### src/rtl/excp_pkg.sv
// excp_pkg: exception codes, FSM states and default vectors
// shared by the exception unit and its priority encoder.
package excp_pkg;

  localparam logic [4:0] EXC_INT = 5'd0;
  localparam logic [4:0] EXC_IBE = 5'd6;
  localparam logic [4:0] EXC_DBE = 5'd7;
  localparam logic [4:0] EXC_SYS = 5'd8;
  localparam logic [4:0] EXC_BP  = 5'd9;
  localparam logic [4:0] EXC_RI  = 5'd10;
  localparam logic [4:0] EXC_CPU = 5'd11;
  localparam logic [4:0] EXC_OV  = 5'd12;

  localparam logic [31:0] DEF_RESET_VEC = 32'hBFC0_0000;
  localparam logic [31:0] DEF_EXC_VEC   = 32'hBFC0_0180;
  localparam int DEF_RESET_HOLD = 4;
  localparam int DEF_FLUSH_LEN  = 3;

  typedef enum logic [1:0] {
    S_RST,
    S_RUN,
    S_FLUSH
  } state_t;

endpackage

### src/rtl/excp_prio_enc.sv
// excp_prio_enc: maps WB fault flags to {taken, ExcCode}
// using fixed priority, highest first.
module excp_prio_enc
  import excp_pkg::*;
(
  input  logic       ibe,
  input  logic       cpu,
  input  logic       ri,
  input  logic       sys,
  input  logic       brk,
  input  logic       ov,
  input  logic       dbe,
  input  logic       intr,
  output logic       taken,
  output logic [4:0] code
);

  // First matching flag wins
  always_comb begin
    taken = 1'b1;
    code  = EXC_INT;
    priority case (1'b1)
      ibe:  code = EXC_IBE;
      cpu:  code = EXC_CPU;
      ri:   code = EXC_RI;
      sys:  code = EXC_SYS;
      brk:  code = EXC_BP;
      ov:   code = EXC_OV;
      dbe:  code = EXC_DBE;
      intr: code = EXC_INT;
      default: begin
        taken = 1'b0;
        code  = EXC_INT;
      end
    endcase
  end

endmodule

### src/rtl/exception_unit.sv
// exception_unit: exception/ERET decision, reset hold and flush window.
// Optional EXCP_STATS_EN adds a saturating exception counter.
module exception_unit
  import excp_pkg::*;
#(
  parameter logic [31:0] RESET_VEC = DEF_RESET_VEC,
  parameter logic [31:0] EXC_VEC = DEF_EXC_VEC,
  parameter int RESET_HOLD = DEF_RESET_HOLD,
  parameter int FLUSH_LEN = DEF_FLUSH_LEN
) (
  input  logic        CLK,
  input  logic        RESET_N,
  input  logic        IEN_WB,
  input  logic        ERET,
  input  logic        SYSCALL,
  input  logic        BREAK,
  input  logic        RI,
  input  logic        CpU,
  input  logic        OV,
  input  logic        IBE,
  input  logic        DBE,
  input  logic        INT_COUNTER,
  input  logic [31:0] PC_WB,
  input  logic        DELAY_SLOT,
  input  logic [31:0] EPC_Q,
  input  logic        INST_SUBST,
  output logic        RESET,
  output logic        E_ENTER,
  output logic        E_USE_VEC,
  output logic [31:0] VECTOR,
  output logic [31:0] EPC,
`ifdef EXCP_STATS_EN
  input  logic        EXC_COUNT_CLR,
  output logic [15:0] EXC_COUNT,
`endif
  output logic [4:0]  CAUSE
);

  localparam logic [3:0] RCNT_LAST = 4'(RESET_HOLD - 1);
  localparam logic [2:0] FCNT_LOAD = 3'(FLUSH_LEN - 1);

  state_t     state;
  state_t     state_nx;
  logic [3:0] rcnt;
  logic [3:0] rcnt_nx;
  logic [2:0] fcnt;
  logic [2:0] fcnt_nx;

  logic       eval;
  logic       f_taken;
  logic [4:0] f_code;
  logic       take;
  logic       eret_go;

  excp_prio_enc u_enc (
    .ibe   (IBE),
    .cpu   (CpU),
    .ri    (RI),
    .sys   (SYSCALL),
    .brk   (BREAK),
    .ov    (OV),
    .dbe   (DBE),
    .intr  (INT_COUNTER),
    .taken (f_taken),
    .code  (f_code)
  );

  assign eval    = (state == S_RUN) && IEN_WB && !INST_SUBST;
  assign take    = eval && f_taken;
  assign eret_go = eval && ERET && !f_taken;

  // State and counter registers
  always_ff @(posedge CLK or negedge RESET_N) begin
    if (!RESET_N) begin
      state <= S_RST;
      rcnt  <= 4'd0;
      fcnt  <= 3'd0;
    end else begin
      state <= state_nx;
      rcnt  <= rcnt_nx;
      fcnt  <= fcnt_nx;
    end
  end

  // Next state: hold count, redirect decision, flush countdown
  always_comb begin
    state_nx = state;
    rcnt_nx  = rcnt;
    fcnt_nx  = fcnt;
    case (state)
      S_RST: begin
        rcnt_nx = rcnt + 4'd1;
        if (rcnt == RCNT_LAST) begin
          state_nx = S_RUN;
          rcnt_nx  = 4'd0;
        end
      end
      S_RUN: begin
        if (take || eret_go) begin
          state_nx = S_FLUSH;
          fcnt_nx  = FCNT_LOAD;
        end
      end
      S_FLUSH: begin
        if (fcnt == 3'd0) begin
          state_nx = S_RUN;
        end else begin
          fcnt_nx = fcnt - 3'd1;
        end
      end
      default: begin
        state_nx = S_RST;
        rcnt_nx  = 4'd0;
        fcnt_nx  = 3'd0;
      end
    endcase
  end

  // Outputs toward CP0 and fetch
  always_comb begin
    RESET     = 1'b0;
    E_ENTER   = 1'b0;
    E_USE_VEC = 1'b0;
    VECTOR    = EXC_VEC;
    CAUSE     = 5'd0;
    EPC       = PC_WB;
    case (state)
      S_RUN: begin
        if (take) begin
          E_ENTER   = 1'b1;
          E_USE_VEC = 1'b1;
          CAUSE     = f_code;
          EPC       = DELAY_SLOT ? PC_WB - 32'd4 : PC_WB;
        end else if (eret_go) begin
          E_USE_VEC = 1'b1;
          VECTOR    = EPC_Q;
        end
      end
      S_FLUSH: begin
        E_USE_VEC = 1'b0;
      end
      default: begin
        RESET     = 1'b1;
        E_USE_VEC = 1'b1;
        VECTOR    = RESET_VEC;
        EPC       = 32'd0;
      end
    endcase
  end

`ifdef EXCP_STATS_EN
  // Saturating entry counter, clear beats increment
  always_ff @(posedge CLK or negedge RESET_N) begin
    if (!RESET_N) begin
      EXC_COUNT <= 16'd0;
    end else if (EXC_COUNT_CLR) begin
      EXC_COUNT <= 16'd0;
    end else if (E_ENTER && EXC_COUNT != 16'hFFFF) begin
      EXC_COUNT <= EXC_COUNT + 16'd1;
    end
  end
`endif

endmodule

### config.mk
export PLATFORM = asap7
export DESIGN_NAME = exception_unit
export DESIGN_NICKNAME = d
export VERILOG_FILES = /design/src/rtl/excp_pkg.sv /design/src/rtl/excp_prio_enc.sv /design/src/rtl/exception_unit.sv
export SDC_FILE = /design/constraint.sdc
export NUM_CORES = 1
export LEC_CHECK = 0
export BUFFER_PORTS_ARGS = -buffer_cell BUFx2_ASAP7_75t_R
export CORE_ASPECT_RATIO = 0.7
export CORE_MARGIN = 1
export CORE_UTILIZATION = 23
export CORNER = TC
export DETAILED_ROUTE_END_ITERATION = 10
export SYNTH_ARGS = -nofsm -noshare
export SYNTH_HDL_FRONTEND = slang
export SYNTH_SLANG_ARGS = --single-unit
### constraint.sdc
# times in ps, capacitances in fF
create_clock -name CLK -period 370 [get_ports CLK]
set_input_delay 37 -clock CLK [delete_from_list [all_inputs] [get_ports CLK]]
set_output_delay 37 -clock CLK [all_outputs]
set_load 3 [all_outputs]
### asap7_excerpts/config.mk
# From asap7/config.mk (excerpt)
# A value set with ?= is a default, which the design's own settings replace.
export DONT_USE_CELLS          = *x1p*_ASAP7* *xp*_ASAP7*
export DONT_USE_CELLS          += SDF* ICG*
export IO_PLACER_H             ?= M4
export IO_PLACER_V             ?= M5
export PLACE_DENSITY ?= 0.60
export MIN_ROUTING_LAYER       ?= M2
export MIN_CLK_ROUTING_LAYER   ?= M4
export MAX_ROUTING_LAYER       ?= M7
### asap7_excerpts/tech.lef
# From asap7/lef/asap7_tech_1x_201209.lef (excerpt)
LAYER M1
  TYPE ROUTING ;
  DIRECTION VERTICAL ;
  PITCH 0.036 ;
  WIDTH 0.018 ;
END M1
LAYER M2
  TYPE ROUTING ;
  DIRECTION HORIZONTAL ;
  WIDTH 0.018 ;
  PITCH 0.045 0.036 ;
END M2
LAYER M3
  TYPE ROUTING ;
  DIRECTION VERTICAL ;
  PITCH 0.036 ;
  WIDTH 0.018 ;
END M3
LAYER M4
  TYPE ROUTING ;
  DIRECTION HORIZONTAL ;
  PITCH 0.048 ;
  WIDTH 0.024 ;
END M4
LAYER M5
  TYPE ROUTING ;
  DIRECTION VERTICAL ;
  PITCH 0.048 ;
  WIDTH 0.024 ;
END M5
LAYER M6
  TYPE ROUTING ;
  DIRECTION HORIZONTAL ;
  PITCH 0.064 ;
  WIDTH 0.032 ;
END M6
LAYER M7
  TYPE ROUTING ;
  DIRECTION VERTICAL ;
  PITCH 0.064 ;
  WIDTH 0.032 ;
  TYPE ROUTING ;
  DIRECTION VERTICAL ;
END M7
# From asap7/lef/asap7sc7p5t_28_R_1x_220121a.lef (excerpt)
SITE asap7sc7p5t
  CLASS CORE ;
  SIZE 0.054 BY 0.270 ;
END asap7sc7p5t
### asap7_excerpts/setRC.tcl
# From asap7/setRC.tcl (excerpt)
# Resistance in kohm and capacitance in fF, per um of wire. Final timing uses extracted values instead.
set_layer_rc -layer M2 -resistance 4.62311E-02 -capacitance 1.84542E-01
set_layer_rc -layer M3 -resistance 3.63251E-02 -capacitance 1.53955E-01
set_layer_rc -layer M4 -resistance 2.03083E-02 -capacitance 1.89434E-01
set_layer_rc -layer M5 -resistance 1.93005E-02 -capacitance 1.71593E-01
set_layer_rc -layer M6 -resistance 1.18619E-02 -capacitance 1.76146E-01
set_layer_rc -layer M7 -resistance 1.25311E-02 -capacitance 1.47030E-01
set_wire_rc -signal -resistance 3.23151E-02 -capacitance 1.73323E-01
set_wire_rc -clock -resistance 5.13971E-02 -capacitance 1.44549E-01
### asap7_excerpts/cells.lib
/* Excerpt of the cell library that the flow read, with its values unchanged. Cells: for some kinds
   of gate, the type with the most instances after synthesis (run 1). Some cells of the worst setup
   path after layout (run 1) are included. Delay tables are given for some arcs of that path, cut to
   the rows and columns near its slews and loads. Units and nominal conditions, the same in each
   file, are given once. Everything else is left out. */
/* asap7/lib/NLDM/asap7sc7p5t_AO_RVT_TT_nldm_211120.lib.gz */
library (asap7sc7p5t_AO_RVT_TT_nldm_211120) {
  delay_model : table_lookup;
  capacitive_load_unit (1,ff);
  leakage_power_unit : "1pW";
  time_unit : "1ps";
  voltage_unit : "1V";
  nom_temperature : 25;
  nom_voltage : 0.7;
  operating_conditions (PVT_0P7V_25C) {
    process : 1;
    temperature : 25;
    voltage : 0.7;
  }
  cell (AO21x1_ASAP7_75t_R) {
    area : 0.08748;
    leakage_power () {
      value : 121.333;
    }
    pin (Y) {
      direction : output;
      function : "(A1 * A2) + (B)";
      max_capacitance : 46.08;
    }
    pin (A1) {
      direction : input;
      capacitance : 0.556025;
    }
    pin (A2) {
      direction : input;
      capacitance : 0.57002;
    }
    pin (B) {
      direction : input;
      capacitance : 0.570737;
    }
  }
}
/* asap7/lib/NLDM/asap7sc7p5t_INVBUF_RVT_TT_nldm_220122.lib.gz */
library (asap7sc7p5t_INVBUF_RVT_TT_nldm_211120) {
  lu_table_template (delay_template_7x7_x1) {
    variable_1 : input_net_transition;
    variable_2 : total_output_net_capacitance;
  }
  cell (BUFx6f_ASAP7_75t_R) {
    area : 0.1458;
    pin (Y) {
      direction : output;
      function : "A";
      max_capacitance : 184.32;
      timing () {
        related_pin : "A";
        timing_sense : positive_unate;
        timing_type : combinational;
        cell_fall (delay_template_7x7_x1) {
          index_1 ("5, 10, 20");
          index_2 ("2.88, 5.76");
          values ( \
            "15.8558, 18.1043", \
            "17.6858, 19.9362", \
            "21.2604, 23.4789" \
          );
        }
      }
    }
    pin (A) {
      direction : input;
      capacitance : 1.20287;
    }
  }
  cell (INVx1_ASAP7_75t_R) {
    area : 0.04374;
    leakage_power () {
      value : 51.1588;
    }
    pin (Y) {
      direction : output;
      function : "!A";
      max_capacitance : 46.08;
    }
    pin (A) {
      direction : input;
      capacitance : 0.619928;
    }
  }
}
/* asap7/lib/NLDM/asap7sc7p5t_OA_RVT_TT_nldm_211120.lib.gz */
library (asap7sc7p5t_OA_RVT_TT_nldm_211120) {
  lu_table_template (delay_template_7x7_x1) {
    variable_1 : input_net_transition;
    variable_2 : total_output_net_capacitance;
  }
  cell (OA21x2_ASAP7_75t_R) {
    area : 0.10206;
    pin (Y) {
      direction : output;
      function : "(A1 * B) + (A2 * B)";
      max_capacitance : 92.16;
      timing () {
        related_pin : "A2";
        timing_sense : positive_unate;
        timing_type : combinational;
        cell_fall (delay_template_7x7_x1) {
          index_1 ("5, 10, 20, 40, 80");
          index_2 ("1.44, 2.88");
          values ( \
            "23.7496, 27.2029", \
            "25.1128, 28.5773", \
            "28.2634, 31.7266", \
            "34.282, 37.7652", \
            "42.9291, 46.6267" \
          );
        }
      }
    }
    pin (A1) {
      direction : input;
      capacitance : 0.554684;
    }
    pin (A2) {
      direction : input;
      capacitance : 0.584891;
    }
    pin (B) {
      direction : input;
      capacitance : 0.572654;
    }
  }
}
/* asap7/lib/NLDM/asap7sc7p5t_SEQ_RVT_TT_nldm_220123.lib */
library (asap7sc7p5t_SEQ_RVT_TT_nldm_220123) {
  lu_table_template (delay_template_7x7) {
    variable_1 : input_net_transition;
    variable_2 : total_output_net_capacitance;
  }
  cell (DFFASRHQNx1_ASAP7_75t_R) {
    area : 0.37908;
    pin (QN) {
      direction : output;
      function : "IQN";
      max_capacitance : 46.08;
      timing () {
        related_pin : "CLK";
        timing_sense : non_unate;
        timing_type : rising_edge;
        cell_fall (delay_template_7x7) {
          index_1 ("10, 20, 40");
          index_2 ("2.88, 5.76");
          values ( \
            "68.9454, 82.3745", \
            "72.3062, 85.7377", \
            "77.9739, 91.4094" \
          );
        }
      }
    }
    pin (CLK) {
      direction : input;
      capacitance : 0.462899;
    }
    pin (D) {
      direction : input;
      capacitance : 0.561679;
    }
    pin (RESETN) {
      direction : input;
      capacitance : 0.73979;
    }
    pin (SETN) {
      direction : input;
      capacitance : 1.07945;
    }
    ff (IQN,IQNN) {
      clear : "!SETN";
      clocked_on : "CLK";
      next_state : "!D";
      preset : "!RESETN";
    }
  }
}
/* asap7/lib/NLDM/asap7sc7p5t_SIMPLE_RVT_TT_nldm_211120.lib.gz */
library (asap7sc7p5t_SIMPLE_RVT_TT_nldm_211120) {
  lu_table_template (delay_template_7x7_x1) {
    variable_1 : input_net_transition;
    variable_2 : total_output_net_capacitance;
  }
  cell (AND2x2_ASAP7_75t_R) {
    area : 0.08748;
    leakage_power () {
      value : 149.786;
    }
    pin (Y) {
      direction : output;
      function : "(A * B)";
      max_capacitance : 92.16;
    }
    pin (A) {
      direction : input;
      capacitance : 0.483326;
    }
    pin (B) {
      direction : input;
      capacitance : 0.526322;
    }
  }
  cell (OR3x1_ASAP7_75t_R) {
    area : 0.08748;
    leakage_power () {
      value : 98.7865;
    }
    pin (Y) {
      direction : output;
      function : "(A) + (B) + (C)";
      max_capacitance : 46.08;
    }
    pin (A) {
      direction : input;
      capacitance : 0.591509;
    }
    pin (B) {
      direction : input;
      capacitance : 0.553062;
    }
    pin (C) {
      direction : input;
      capacitance : 0.553348;
    }
  }
  cell (OR4x2_ASAP7_75t_R) {
    area : 0.11664;
    pin (Y) {
      direction : output;
      function : "(A) + (B) + (C) + (D)";
      max_capacitance : 92.16;
      timing () {
        related_pin : "A";
        timing_sense : positive_unate;
        timing_type : combinational;
        cell_fall (delay_template_7x7_x1) {
          index_1 ("10, 20, 40");
          index_2 ("2.88, 5.76");
          values ( \
            "46.1792, 53.568", \
            "48.3726, 55.7825", \
            "53.9506, 61.3299" \
          );
        }
      }
      timing () {
        related_pin : "B";
        timing_sense : positive_unate;
        timing_type : combinational;
        cell_fall (delay_template_7x7_x1) {
          index_1 ("40, 80");
          index_2 ("2.88, 5.76, 11.52");
          values ( \
            "55.7372, 63.1759, 75.1788", \
            "64.3237, 71.7995, 83.9042" \
          );
        }
      }
    }
    pin (A) {
      direction : input;
      capacitance : 0.594252;
    }
    pin (B) {
      direction : input;
      capacitance : 0.551577;
    }
    pin (C) {
      direction : input;
      capacitance : 0.548324;
    }
    pin (D) {
      direction : input;
      capacitance : 0.565738;
    }
  }
  cell (XNOR2x2_ASAP7_75t_R) {
    area : 0.16038;
    leakage_power () {
      value : 236.537;
    }
    pin (Y) {
      direction : output;
      function : "(A * B) + (!A * !B)";
      max_capacitance : 92.16;
    }
    pin (A) {
      direction : input;
      capacitance : 0.972655;
    }
    pin (B) {
      direction : input;
      capacitance : 0.940348;
    }
  }
}
* Yosys cells after proc, flatten, opt, wreduce, memory -nomap -nowiden
Cells that the tools add are included.
** Storage, ports and cells
- Input port bits :: 78
- Logic and storage cells :: 65
- Flip-flop bits (word level) :: 9
- Output and inout bits :: 72
** Cells by class
- Equal/unequal tests :: 7
- Muxes and demuxes :: 38
- Reductions and logical operators :: 13
- Add/sub/neg operators :: 3
- Bitwise logic cells :: 1
** Operator list (number)
- $mux W32 :: 4
- $pmux W32 S2 :: 2
- $mux W5 :: 8
- $sub A32 B3 Y32 const B :: 1
- $mux W1 :: 13
- $mux W3 :: 3
- $pmux W3 S3 :: 1
- $pmux W4 S2 :: 1
- $mux W2 :: 3
- $ne A2 B2 Y1 const B :: 3
- $pmux W2 S3 :: 1
- $reduce_and A3 Y1 :: 2
- $logic_and A1 B1 Y1 :: 5
- $add A4 B1 Y4 const B :: 1
- $eq A4 B2 Y1 const B :: 1
- $mux W4 :: 1
- $logic_not A3 Y1 :: 1
- $sub A3 B1 Y3 const B :: 1
- $eq A2 B1 Y1 const B :: 1
- $eq A2 B2 Y1 const B :: 1
- $logic_not A1 Y1 :: 2
- $logic_not A2 Y1 :: 1
- $ne A2 B1 Y1 const B :: 1
- $pmux W1 S2 :: 1
- 3 further kinds :: 3

* Depth between registers and ports, before layout
Gate-level depths: netlist (run 1).
- Word-level depth :: 13
- Mapped depth :: 7
- Mapped depth without buffers :: 5

* Hierarchy
Synthesis (run 1) repeated with hierarchy kept, for this count alone.
** Unflattened totals
- Cell total of the unflattened synthesis :: 259
- Area total of the unflattened synthesis :: 27.687 sq um
** By module, submodules not included
- exception_unit :: instances 1, seq. area each 3.412 sq um, area each 26.302 sq um, cells each 242
- excp_prio_enc :: instances 1, seq. area each 0.000 sq um, area each 1.385 sq um, cells each 17

* Least setup slack after synthesis (run 1)
No wires, ideal clock.
- Path type :: register to output
- Start point :: register state[1]
- End point :: output port EPC[10]
- Arrival time :: 289.0 ps
- Data required time :: 333.0 ps
- Path slack :: 44.0 ps
- Buffers on the path :: 2
- Stages on the path, launching flop included :: 8
- Path through :: DFFASRHQNx1 -> INVx1 -> BUFx2 -> AND2x2 -> OR2x2 -> INVx1 -> BUFx2 -> AOI21x1
** Between the ends
- Word-level cells in the longest chain between the ends :: 6
- Elaborated cells on any way between the ends :: 7
- Those cells by class :: 2 x eq/ne; 2 x mux; 3 x reduce/logical
** RTL lines
- from (decl) :: line exception_unit.sv:42 : state_t state;
- from (signal assigned) :: line exception_unit.sv:79 : state <= state_nx;
- $eq A2 B1 Y1 :: line exception_unit.sv:68, exception_unit.sv:127
- $logic_and A1 B1 Y1 (2 in series) :: line exception_unit.sv:68 : assign eval = (state == S_RUN) && IEN_WB && !INST_SUBST;
- $logic_and A1 B1 Y1 :: line exception_unit.sv:69 : assign take = eval && f_taken;
- $mux W32 :: line exception_unit.sv:129 : if (take) begin
- $pmux W32 S2 (*) :: line exception_unit.sv:127 : case (state)
- to (decl) :: line exception_unit.sv:31 : output logic [31:0] EPC,
Every way passes the cells marked *; elsewhere a longest branch is shown, timed or not.

* Worst setup path after layout (run 1)
- Start point :: register state[0]
- End point :: output port EPC[12]
Same word-level chain as after synthesis.

* The excerpt's cells in the synthesized netlist (run 1)
** Instances and area
- AND2x2 :: number 34, total area 2.974 sq um
- OR3x1 :: number 27, total area 2.362 sq um
- INVx1 :: number 27, total area 1.181 sq um
- AO21x1 :: number 16, total area 1.400 sq um
- XNOR2x2 :: number 13, total area 2.085 sq um
- OA21x2 :: number 13, total area 1.327 sq um
- DFFASRHQNx1 :: number 9, total area 3.412 sq um
- OR4x2 :: number 3, total area 0.350 sq um
- other types (21) :: number 134, total area 13.661 sq um
- total :: number 276, total area 28.752 sq um

* Worst setup path after layout (run 1), arc by arc
Extracted parasitics: loads include the wires, and delays are computed at the effective capacitance, not at the whole load.
** Start of the path
- Path type :: register to output
- Clock arrival at the launching flip-flop :: 46.0 ps
** Arc by arc
- DFFASRHQNx1 :: timing arc CLK to QN, edges rise to fall, wire delay to the input 0.0 ps, input transition 13.3 ps, fanout 6, load 5.64 fF, arc delay 82.6 ps
- OR4x2 :: timing arc B to Y, edges fall to fall, wire delay to the input 0.3 ps, input transition 57.4 ps, fanout 8, load 6.70 fF, arc delay 68.4 ps
- OR4x2 :: timing arc A to Y, edges fall to fall, wire delay to the input 1.3 ps, input transition 37.8 ps, fanout 7, load 5.04 fF, arc delay 58.6 ps
- OA21x2 :: timing arc A2 to Y, edges fall to fall, wire delay to the input 0.4 ps, input transition 31.5 ps, fanout 1, load 0.69 fF, arc delay 29.9 ps
- OA21x2 :: timing arc A2 to Y, edges fall to fall, wire delay to the input 0.0 ps, input transition 9.1 ps, fanout 1, load 1.36 fF, arc delay 24.6 ps
- BUFx6f :: timing arc A to Y, edges fall to fall, wire delay to the input 0.1 ps, input transition 11.0 ps, fanout 1, load 3.19 fF, arc delay 18.2 ps
** At the end point
- Arrival time :: 330.9 ps
- Data required time :: 333.0 ps
- Path slack :: 2.1 ps

==> metrics.yaml, run 1 <==
route:
  dr.pass1.iters: 4
  post_drt_wl_per_cell_um: 1.94
  ant_nets: 0
  drc: 0
  vias_per_cell: 6.64
  drt-total-wl_um: 987
  vias: 3380
  drt_iter0_drc: 67
power:
  p_leak_nw: 41.0
  power_density_nw_per_um2: 9140
  power.total_uw: 397
  ir_drop_mv: 2.21
worst_hold_path:
  min_path_type: "input port to asynchronous set/reset pin"
cts:
  cts_tree: "built"
  root_buffer: "BUFx4"
  clk_latency_ps: 46
  numClockSinks: 9
  cts.path.max_buffers: 2
  clkTransAtPathRegs_ps: 13
  htree_num_levels: 1
  cts_made_buffers: 3
timing:
  rsz0062_at_grt: "true"
  max_freq_mhz: 2720
  setup_viol_count_final: 0
  finClkSkew_ps: 1.18
  hold_viol: 0
  fin_tns_setup_ps: 0
  drv_slew: 0
  max_slew.worst_pin.slew_ps: 67.9
  period_minus_slack_ps: 368
  slew_headroom_pct: 78.8
  finalCritPeriodShare_pct: 99.4
die:
  die_w_um: 15.4
  core_um2: 122
  die_y_um: 11.4
  die_area_um2: 174
  start_util_pct: 23.6
  io_pins: 150
  rows: 34
synth:
  syn_avg_cell_area_um2: 0.104
  yosysUniqueCellTypes: 29
  seq_area_frac_synth_pct: 11.9
  synthCells: 276
  synth_area_leaders: "DFFASRHQNx1 (12%), AND2x2 (10%), OR3x1 (8.2%)"
  yosys.area.top_type: "DFFASRHQNx1"
  synth-main-ff-cell: "DFFASRHQNx1"
  yosys-top-cells-count: "AND2x2 (34), INVx1 (27), OR3x1 (27)"
  yosys_register_bits: 9
  yosysMostFrequentCell: "AND2x2"
  synthesis.area_um2: 28.8
  synth_top_area_share_pct: 11.9
  async_flop_share_pct: 100
  ys_warn_count: 1
layout:
  num-fill-cells: 640
  layout.nets: 520
  drive_above_1_share_pct: 60.5
  instances_no_fill: 509
  areaGrowthSynthToFinish_pct: 51.3
  antenna_cells: 0
  multi_input_area_um2: 23.4
  seq_area_um2: 3.41
setup_path:
  worstPathArrival_ps: 331
  start_kind: "flip-flop"
  critPathRequiredTime_ps: 333
  reg2reg_depth: 4
  critPathMaxFanout: 8
  path_class: "flip-flop to output port"
  critical_path.endpoint_type: "output port"
place:
  gp_congestion: 0.563
  placed_cells: 498
  place.port_buffers: 148
  dp_hpwl_um: 824
global_routing:
  grt_pass1_vias: 3134
  overflow: 0
  grt_max_degree: 22
  grt_pass1_wl_um: 1420
  grt_usage_pct: 6.26
status:
  outcome: "completed"
job:
  maxCapViolations: 0
==> cells by family after synthesis <==
kind of cell / after synthesis / synth area share (%)
and+or+nand+nor: 146 / 48.1
AOI/OAI and AO/OA: 65 / 24.4
buffers and inverters: 40 / 7.45
xor gates and xnor gates: 14 / 7.86
DFF: 9 / 11.9
other: 2 / 0.304
==> routing by layer <==
metal,wire [um],global-route usage [%],vias to the layer above,part of all wire (%)
M3,392,10.5,279,40
M5,104,3.24,2,11
M2,387,15.1,1657,39
M1,-,-,1319,-
M4,103,2.14,123,10
M6,0,0,0,0
M7,0,0,-,0
==> final timing paths <==
check / startpoint / endpoint / slack (ps)
worst max-delay path: state[0] / EPC[12] / 2
worst min-delay path: RESET_N / rcnt[3] / 4
worst max register to register: state[0] / fcnt[1] / 115
worst min register to register: fcnt[1] / fcnt[1] / 78
max in group asynchronous: RESET_N / state[1] / 354
min in group CLK: ERET / state[1] / 62
==> critical path: stages, from the launching register on <==
cell         delay, ps
DFFASRHQNx1         83
OR4x2               68
OR4x2               59
OA21x2              30
OA21x2              25
BUFx6f              18
==> sequential cells by signal, indices dropped and copies added (netlist names) <==
register / cells
fcnt: 3
rcnt: 4
state: 2
==> per-stage QoR <==
step                worst slack [ps]  hold WS (ps)  cell area, um^2  util [%]
floorplan                       44.0          15.8             29.1         -
global placement                16.0          38.9             41.9      34.3
detailed placement              16.1          38.9             41.9      34.3
CTS                            -1.96          4.84             42.5      34.9
global route                   -2.29          5.69             43.5      35.7
finish                          2.06          4.29             43.5      35.7
==> timing repair <==
action,CTS,global route
hold buffers,1,0
pin swaps,2,8
setup buffers,1,4
endpoints found under the setup margin,42,16
cloned,0,1
hold endpoints to repair,9,0
resized for setup,7,17
==> power breakdown <==
group / switching, mW / internal, mW / leakage, nW
clock network: 0.00910 / 0.0171 / 0.426
registers: 0.0125 / 0.0377 / 1.48
logic: 0.171 / 0.150 / 39.1
==> area by class of cell <==
| class | count | share of cell area [%] |
|---|---|---|
| inverters | 27 | 2.75 |
| clock buffers | 4 | 0.872 |
| repair buffers | 165 | 29.2 |
| well taps | 68 | 4.56 |
| tie cells | 10 | 1.01 |
| flip-flops and latches | 9 | 7.84 |
| multi-input cells | 226 | 53.8 |
==> cells in the final DEF (no fill, tap or decap), types with 2 or more instances in the layout <==
cell / netlist / final
BUFx2: 12 / 141
AO32x1: 3 / 3
OA21x2: 13 / 13
AND4x1: 7 / 6
NOR2x1: 4 / 4
OA211x2: 2 / 2
AOI21x1: 12 / 12
OR2x2: 24 / 24
BUFx6f: 0 / 5
XNOR2x2: 13 / 13
TIEHIx1: 1 / 9
OR4x2: 3 / 5
NAND2x1: 3 / 3
INVx1: 27 / 26
NOR3x1: 3 / 3
OR5x1: 8 / 8
OR4x1: 20 / 19
AND2x4: 0 / 2
OR3x1: 27 / 26
DFFASRHQNx1: 9 / 9
AND3x1: 10 / 9
BUFx4: 0 / 3
AO22x1: 5 / 5
OR5x2: 2 / 2
AO21x1: 16 / 16
AND2x2: 34 / 32
OAI21x1: 13 / 13
BUFx3: 1 / 20
Power figures use the tool's default switching activity.
==> run 2, diff against run 1 <==
==> constraint.sdc (replaced) <==
# times in ps, capacitances in fF
create_clock -name CLK -period 407 [get_ports CLK]
set_input_delay 40.7 -clock CLK [delete_from_list [all_inputs] [get_ports CLK]]
set_output_delay 40.7 -clock CLK [all_outputs]
set_load 3 [all_outputs]
==> run 2 against run 1 <==
Compared with the run above:
- cell count shrank 2.6%
- critical path depth grew 1
- clock-buffer cell count is the same
- die area is the same
- clock power shrank 6%
- first-iteration DRC count grew 30%
- non-clock buffer count shrank 12
- utilization shrank 1.4 points
- sequential share of layout area grew 0.31 points
- sequential cell count is the same
- wire length shrank 1.8%
- sequential power shrank 11%
- critical path type unchanged
==> metrics.yaml, run 2 (same netlist as run 1, synthesis figures left out) <==
die:
  rows: 34
  die_area_um2: 174
  die_y_um: 11.4
  die_w_um: 15.4
  core_um2: 122
  io_pins: 150
  start_util_pct: 23.6
timing:
  slew_headroom_pct: 61.5
  max_slew.worst_pin.slew_ps: 123
  finClkSkew_ps: 1.47
  setup_viol_count_final: 0
  rsz0062_at_grt: "false"
  holdWs_ps: 7.63
  finalCritPeriodShare_pct: 95.8
  hold_viol: 0
  drv_slew: 0
  period_minus_slack_ps: 390
  max_freq_mhz: 2570
  layout_setup_ws_ps: 17.2
  fin_tns_setup_ps: 0
cts:
  clkTransAtPathRegs_ps: 14
  clk_latency_ps: 47
  cts_setup_buffers: 0
  cts_made_buffers: 3
  root_buffer: "BUFx4"
  htree_num_levels: 1
  numClockSinks: 9
  cts.path.max_buffers: 2
  cts_tree: "built"
global_routing:
  grt.busiest_layer: "M2"
  grt_pass1_wl_um: 1460
  m4_usage_pct: 2.58
  grt_use_m2_pct: 14.9
  grt_max_degree: 22
  overflow: 0
  grt_pass1_vias: 3149
  grt_usage_pct: 6.44
  m3_usage_pct: 11.2
route:
  drt-total-wl_um: 969
  wl_m2_um: 364
  dr.pass1.iters: 2
  drc: 0
  drt_iter0_drc: 87
  post_drt_wl_per_cell_um: 1.95
  wl_m4_um: 105
  ant_nets: 0
  vias: 3313
  wl_m3_um: 402
  vias_per_cell: 6.68
setup_path:
  critPathRequiredTime_ps: 366
  path_class: "flip-flop to output port"
  critPathMaxFanout: 16
  worstPathArrival_ps: 349
  start_kind: "flip-flop"
  cp_top_family: "simple AND/OR/NAND/NOR gates"
  crit_chain: "INVx1 > OR4x2 > OR4x1 > OA21x2 > OA21x2 > BUFx2"
  critical_path.endpoint_type: "output port"
  cp_slowest_stage_delay_ps: 70
  cp_common_cell: "OA21x2"
  crit_cells: 6
  crit_buf_inv: 2
  reg2reg_depth: 5
  r2r_slack_ps: 154
  critPathSlowestCell: "OR4x2"
layout:
  layout_common_cells: "BUFx2 (150), AND2x2 (34), OR3x1 (27)"
  areaGrowthSynthToFinish_pct: 45.5
  largest_reg_flops: 4
  reg_top3: "rcnt (4), fcnt (3), state (2)"
  top_register: "rcnt"
  antenna_cells: 0
  layout.nets: 507
  drive_above_1_share_pct: 58.9
  final_common_cell: "BUFx2"
power:
  power_density_nw_per_um2: 8110
  switching_share_pct: 49.8
  p_comb_share_pct: 79.6
  netSwitchingPower_uw: 169
  p_leak_nw: 37.7
  clkPwrFrac_pct: 7.2
  p_int_uw: 170
  seqPwrFrac_pct: 13.2
  ir_drop_mv: 2.11
worst_hold_path:
  min_path_type: "input port to asynchronous set/reset pin"
status:
  outcome: "completed"
place:
  dp_slack_ps: 29.6
  gp_congestion: 0.550
  dp_hpwl_um: 834
  place.port_buffers: 148
job:
  maxCapViolations: 0
[run 2: metrics by stage]
step,area (um^2),util [%],power (mW),std cells
finish,41.8,34.3,0.339,496
global route,41.8,34.3,0.356,496
CTS,41.8,34.3,0.343,496
detailed placement,41.3,33.8,0.314,491
global placement,41.3,33.8,0.313,491
floorplan,29.1,-,0.225,284
[run 2: power groups by stage]
stage | sequential, mW | clock, mW | combinational (mW)
detailed placement | 0.0448 | 0 | 0.270
CTS | 0.0447 | 0.0250 | 0.274
finish | 0.0449 | 0.0245 | 0.270
global route | 0.0453 | 0.0266 | 0.284
global placement | 0.0446 | 0 | 0.268
floorplan | 0.0446 | 0 | 0.181
[run 2: path summary, 6_finish.rpt]
kind	start	endpoint
max in group asynchronous	RESET_N	state[1]
max reg2reg	state[1]	fcnt[1]
min	RESET_N	rcnt[0]
max	state[1]	EPC[13]
min reg2reg	fcnt[2]	fcnt[2]
min in group CLK	ERET	state[1]
[run 2: layout make-up]
cell class | instances | area (um^2)
Tie cell | 10 | 0.437
Tap cell | 68 | 1.98
Timing Repair Buffer | 153 | 11.2
Clock buffer | 4 | 0.379
Inverter | 27 | 1.20
Fill cell | 652 | 80.1
Sequential cell | 9 | 3.41
Multi-Input combinational cell | 225 | 23.2
[run 2: layer usage]
layer	vias up	part of all wire (%)
M7	-	0
M6	0	0
M5	0	10
M4	116	11
M3	254	41
M2	1653	38
M1	1290	-
[run 2: repair_timing]
action	4_1_cts	5_1_grt
hold endpoints to repair	9	0
gates resized for setup	2	2
hold buffers	1	0
setup endpoints to repair	32	26
==> run 3, diff against run 2 <==
--- a/config.mk
+++ b/config.mk
@@ -8,9 +8,11 @@
 export BUFFER_PORTS_ARGS = -buffer_cell BUFx2_ASAP7_75t_R
 export CORE_ASPECT_RATIO = 0.7
 export CORE_MARGIN = 1
-export CORE_UTILIZATION = 23
+export CORE_UTILIZATION = 43
 export CORNER = TC
 export DETAILED_ROUTE_END_ITERATION = 10
+export PLACE_DENSITY = 0.8
+export RECOVER_POWER = 25
 export SYNTH_ARGS = -nofsm -noshare
 export SYNTH_HDL_FRONTEND = slang
 export SYNTH_SLANG_ARGS = --single-unit
==> run 3 against run 2 <==
Compared with the run above:
- sequential share of layout area grew 0.13 points
- clock power shrank 25%
- sequential cell count is the same
- largest power group unchanged
- highest routed layer unchanged
==> metrics.yaml, run 3 (same netlist as run 1, synthesis figures left out) <==
die:
  start_util_pct: 43.8
  core_um2: 65.6
  io_pins: 150
  die_area_um2: 104
  rows: 25
  die_y_um: 8.84
  die_w_um: 11.8
layout:
  layout.nets: 508
  areaGrowthSynthToFinish_pct: 43.3
  antenna_cells: 0
  largest_reg_flops: 4
  final_common_cell: "BUFx2"
  drive_above_1_share_pct: 58.7
  top_register: "rcnt"
  reg_top3: "rcnt (4), fcnt (3), state (2)"
  layout_common_cells: "BUFx2 (155), AND2x2 (34), OR3x1 (27)"
setup_path:
  reg2reg_depth: 5
  crit_chain: "INVx1 > OR4x1 > OR4x1 > OA21x2 > OA21x2 > BUFx2"
  r2r_slack_ps: 141
  worstPathArrival_ps: 349
  reg2reg_to: "fcnt[1]"
  r2r-start: "state[1]"
  cp_slowest_stage_delay_ps: 77
  crit_buf_inv: 2
  path_class: "flip-flop to output port"
  start_kind: "flip-flop"
  critPathRequiredTime_ps: 366
  cp_top_family: "simple AND/OR/NAND/NOR gates"
  critical_path.endpoint_type: "output port"
  critPathSlowestCell: "OR4x1"
  critPathMaxFanout: 16
cts:
  htree_num_levels: 1
  cts_made_buffers: 3
  cts_tree: "built"
  clk_latency_ps: 38
  root_buffer: "BUFx2"
  cts_setup_buffers: 0
  clkTransAtPathRegs_ps: 17
  numClockSinks: 9
  cts.path.max_buffers: 2
timing:
  max_slew.worst_pin.slew_ps: 117
  finalCritPeriodShare_pct: 95.8
  rsz0062_at_grt: "false"
  period_minus_slack_ps: 390
  fin_tns_setup_ps: 0
  slew_headroom_pct: 63.6
  finClkSkew_ps: 2.20
  setup_viol_count_final: 0
  hold_viol: 0
  drv_slew: 0
  layout_setup_ws_ps: 17.0
  max_freq_mhz: 2560
power:
  p_leak_nw: 37.4
  clkPwrFrac_pct: 5.5
  switching_share_pct: 50.7
  p_int_uw: 163
  ir_drop_mv: 3.41
  netSwitchingPower_uw: 167
  p_comb_share_pct: 81.2
  seqPwrFrac_pct: 13.2
  power_density_nw_per_um2: 8010
global_routing:
  overflow: 0
  grt_pass1_vias: 3072
  grt_max_degree: 22
  grt_usage_pct: 9.71
  grt_pass1_wl_um: 1340
worst_hold_path:
  min_path_type: "input port to asynchronous set/reset pin"
place:
  gp_congestion: 0.556
  place.port_buffers: 148
  dp_hpwl_um: 742
  dp_slack_ps: 28.3
route:
  drt-total-wl_um: 865
  vias: 3310
  post_drt_wl_per_cell_um: 1.81
  drt_iter0_drc: 71
  ant_nets: 0
  drc: 0
  dr.pass1.iters: 3
  vias_per_cell: 6.91
job:
  maxCapViolations: 0
status:
  outcome: "completed"
run 3: changes by cell type in the layout (fill, tap and decap cells not counted), sizes merged:
cell / change
BUF: +1
run 3: stage by stage:
stage | instances | area [um^2] | power, mW | utilization, % | hold WS, ps
after floorplan | 284 | 29.1 | 0.225 | - | 19.5
after global placement | 474 | 40.8 | 0.312 | 62.2 | 41.9
after detailed placement | 474 | 40.8 | 0.316 | 62.2 | 42.1
after CTS | 479 | 41.2 | 0.334 | 62.8 | 12.9
after global routing | 479 | 41.2 | 0.343 | 62.8 | 13.3
final | 479 | 41.2 | 0.330 | 62.8 | 13.7
run 3: timing repair:
| action | in CTS | in global routing |
|---|---|---|
| endpoints found under the setup margin | 0 | 34 |
| gates resized for setup | 0 | 2 |
| hold endpoints to repair | 9 | 0 |
| hold buffers | 1 | 0 |
run 3: worst max path at each step:
stage	start	slack (ps)	cells past startpoint	to
3_5_place_dp	PC_WB[10]	28	7	EPC[27]
2_1_floorplan	state[1]	77	7	EPC[10]
3_3_place_gp	PC_WB[10]	31	7	EPC[27]
4_1_cts	state[0]	2	7	EPC[6]
5_1_grt	state[1]	6	6	EPC[12]
6_report	state[1]	17	6	EPC[13]
run 3: cell type report:
cell class	instances	area, um^2
clock buffers	4	0.292
fillers	395	24.4
inverters	27	1.20
flip-flops and latches	9	3.41
tie cells	10	0.437
repair buffers	154	11.3
multi-input cells	225	23.1
well taps	50	1.46
run 3: power groups by stage:
stage | logic (mW) | clock network [mW] | registers [mW]
final | 0.268 | 0.0183 | 0.0437
after global routing | 0.279 | 0.0194 | 0.0443
after CTS | 0.272 | 0.0187 | 0.0438
after detailed placement | 0.271 | 0 | 0.0444
after global placement | 0.268 | 0 | 0.0439
after floorplan | 0.181 | 0 | 0.0446
run 3: worst register-to-register path: stages, from the launching register on:
cell,delay [ps]
DFFASRHQNx1,60
INVx1,16
OR4x1,78
AO21x1,52
AO21x1,33
OAI21x1,9
run 3: routing by layer:
layer	vias to the layer above	global-route usage, %	wire length (um)
M5	0	3.78	69
M7	-	0	0
M4	94	3.51	118
M1	1292	-	-
M2	1620	22.0	307
M6	0	0	0
M3	304	18.0	369
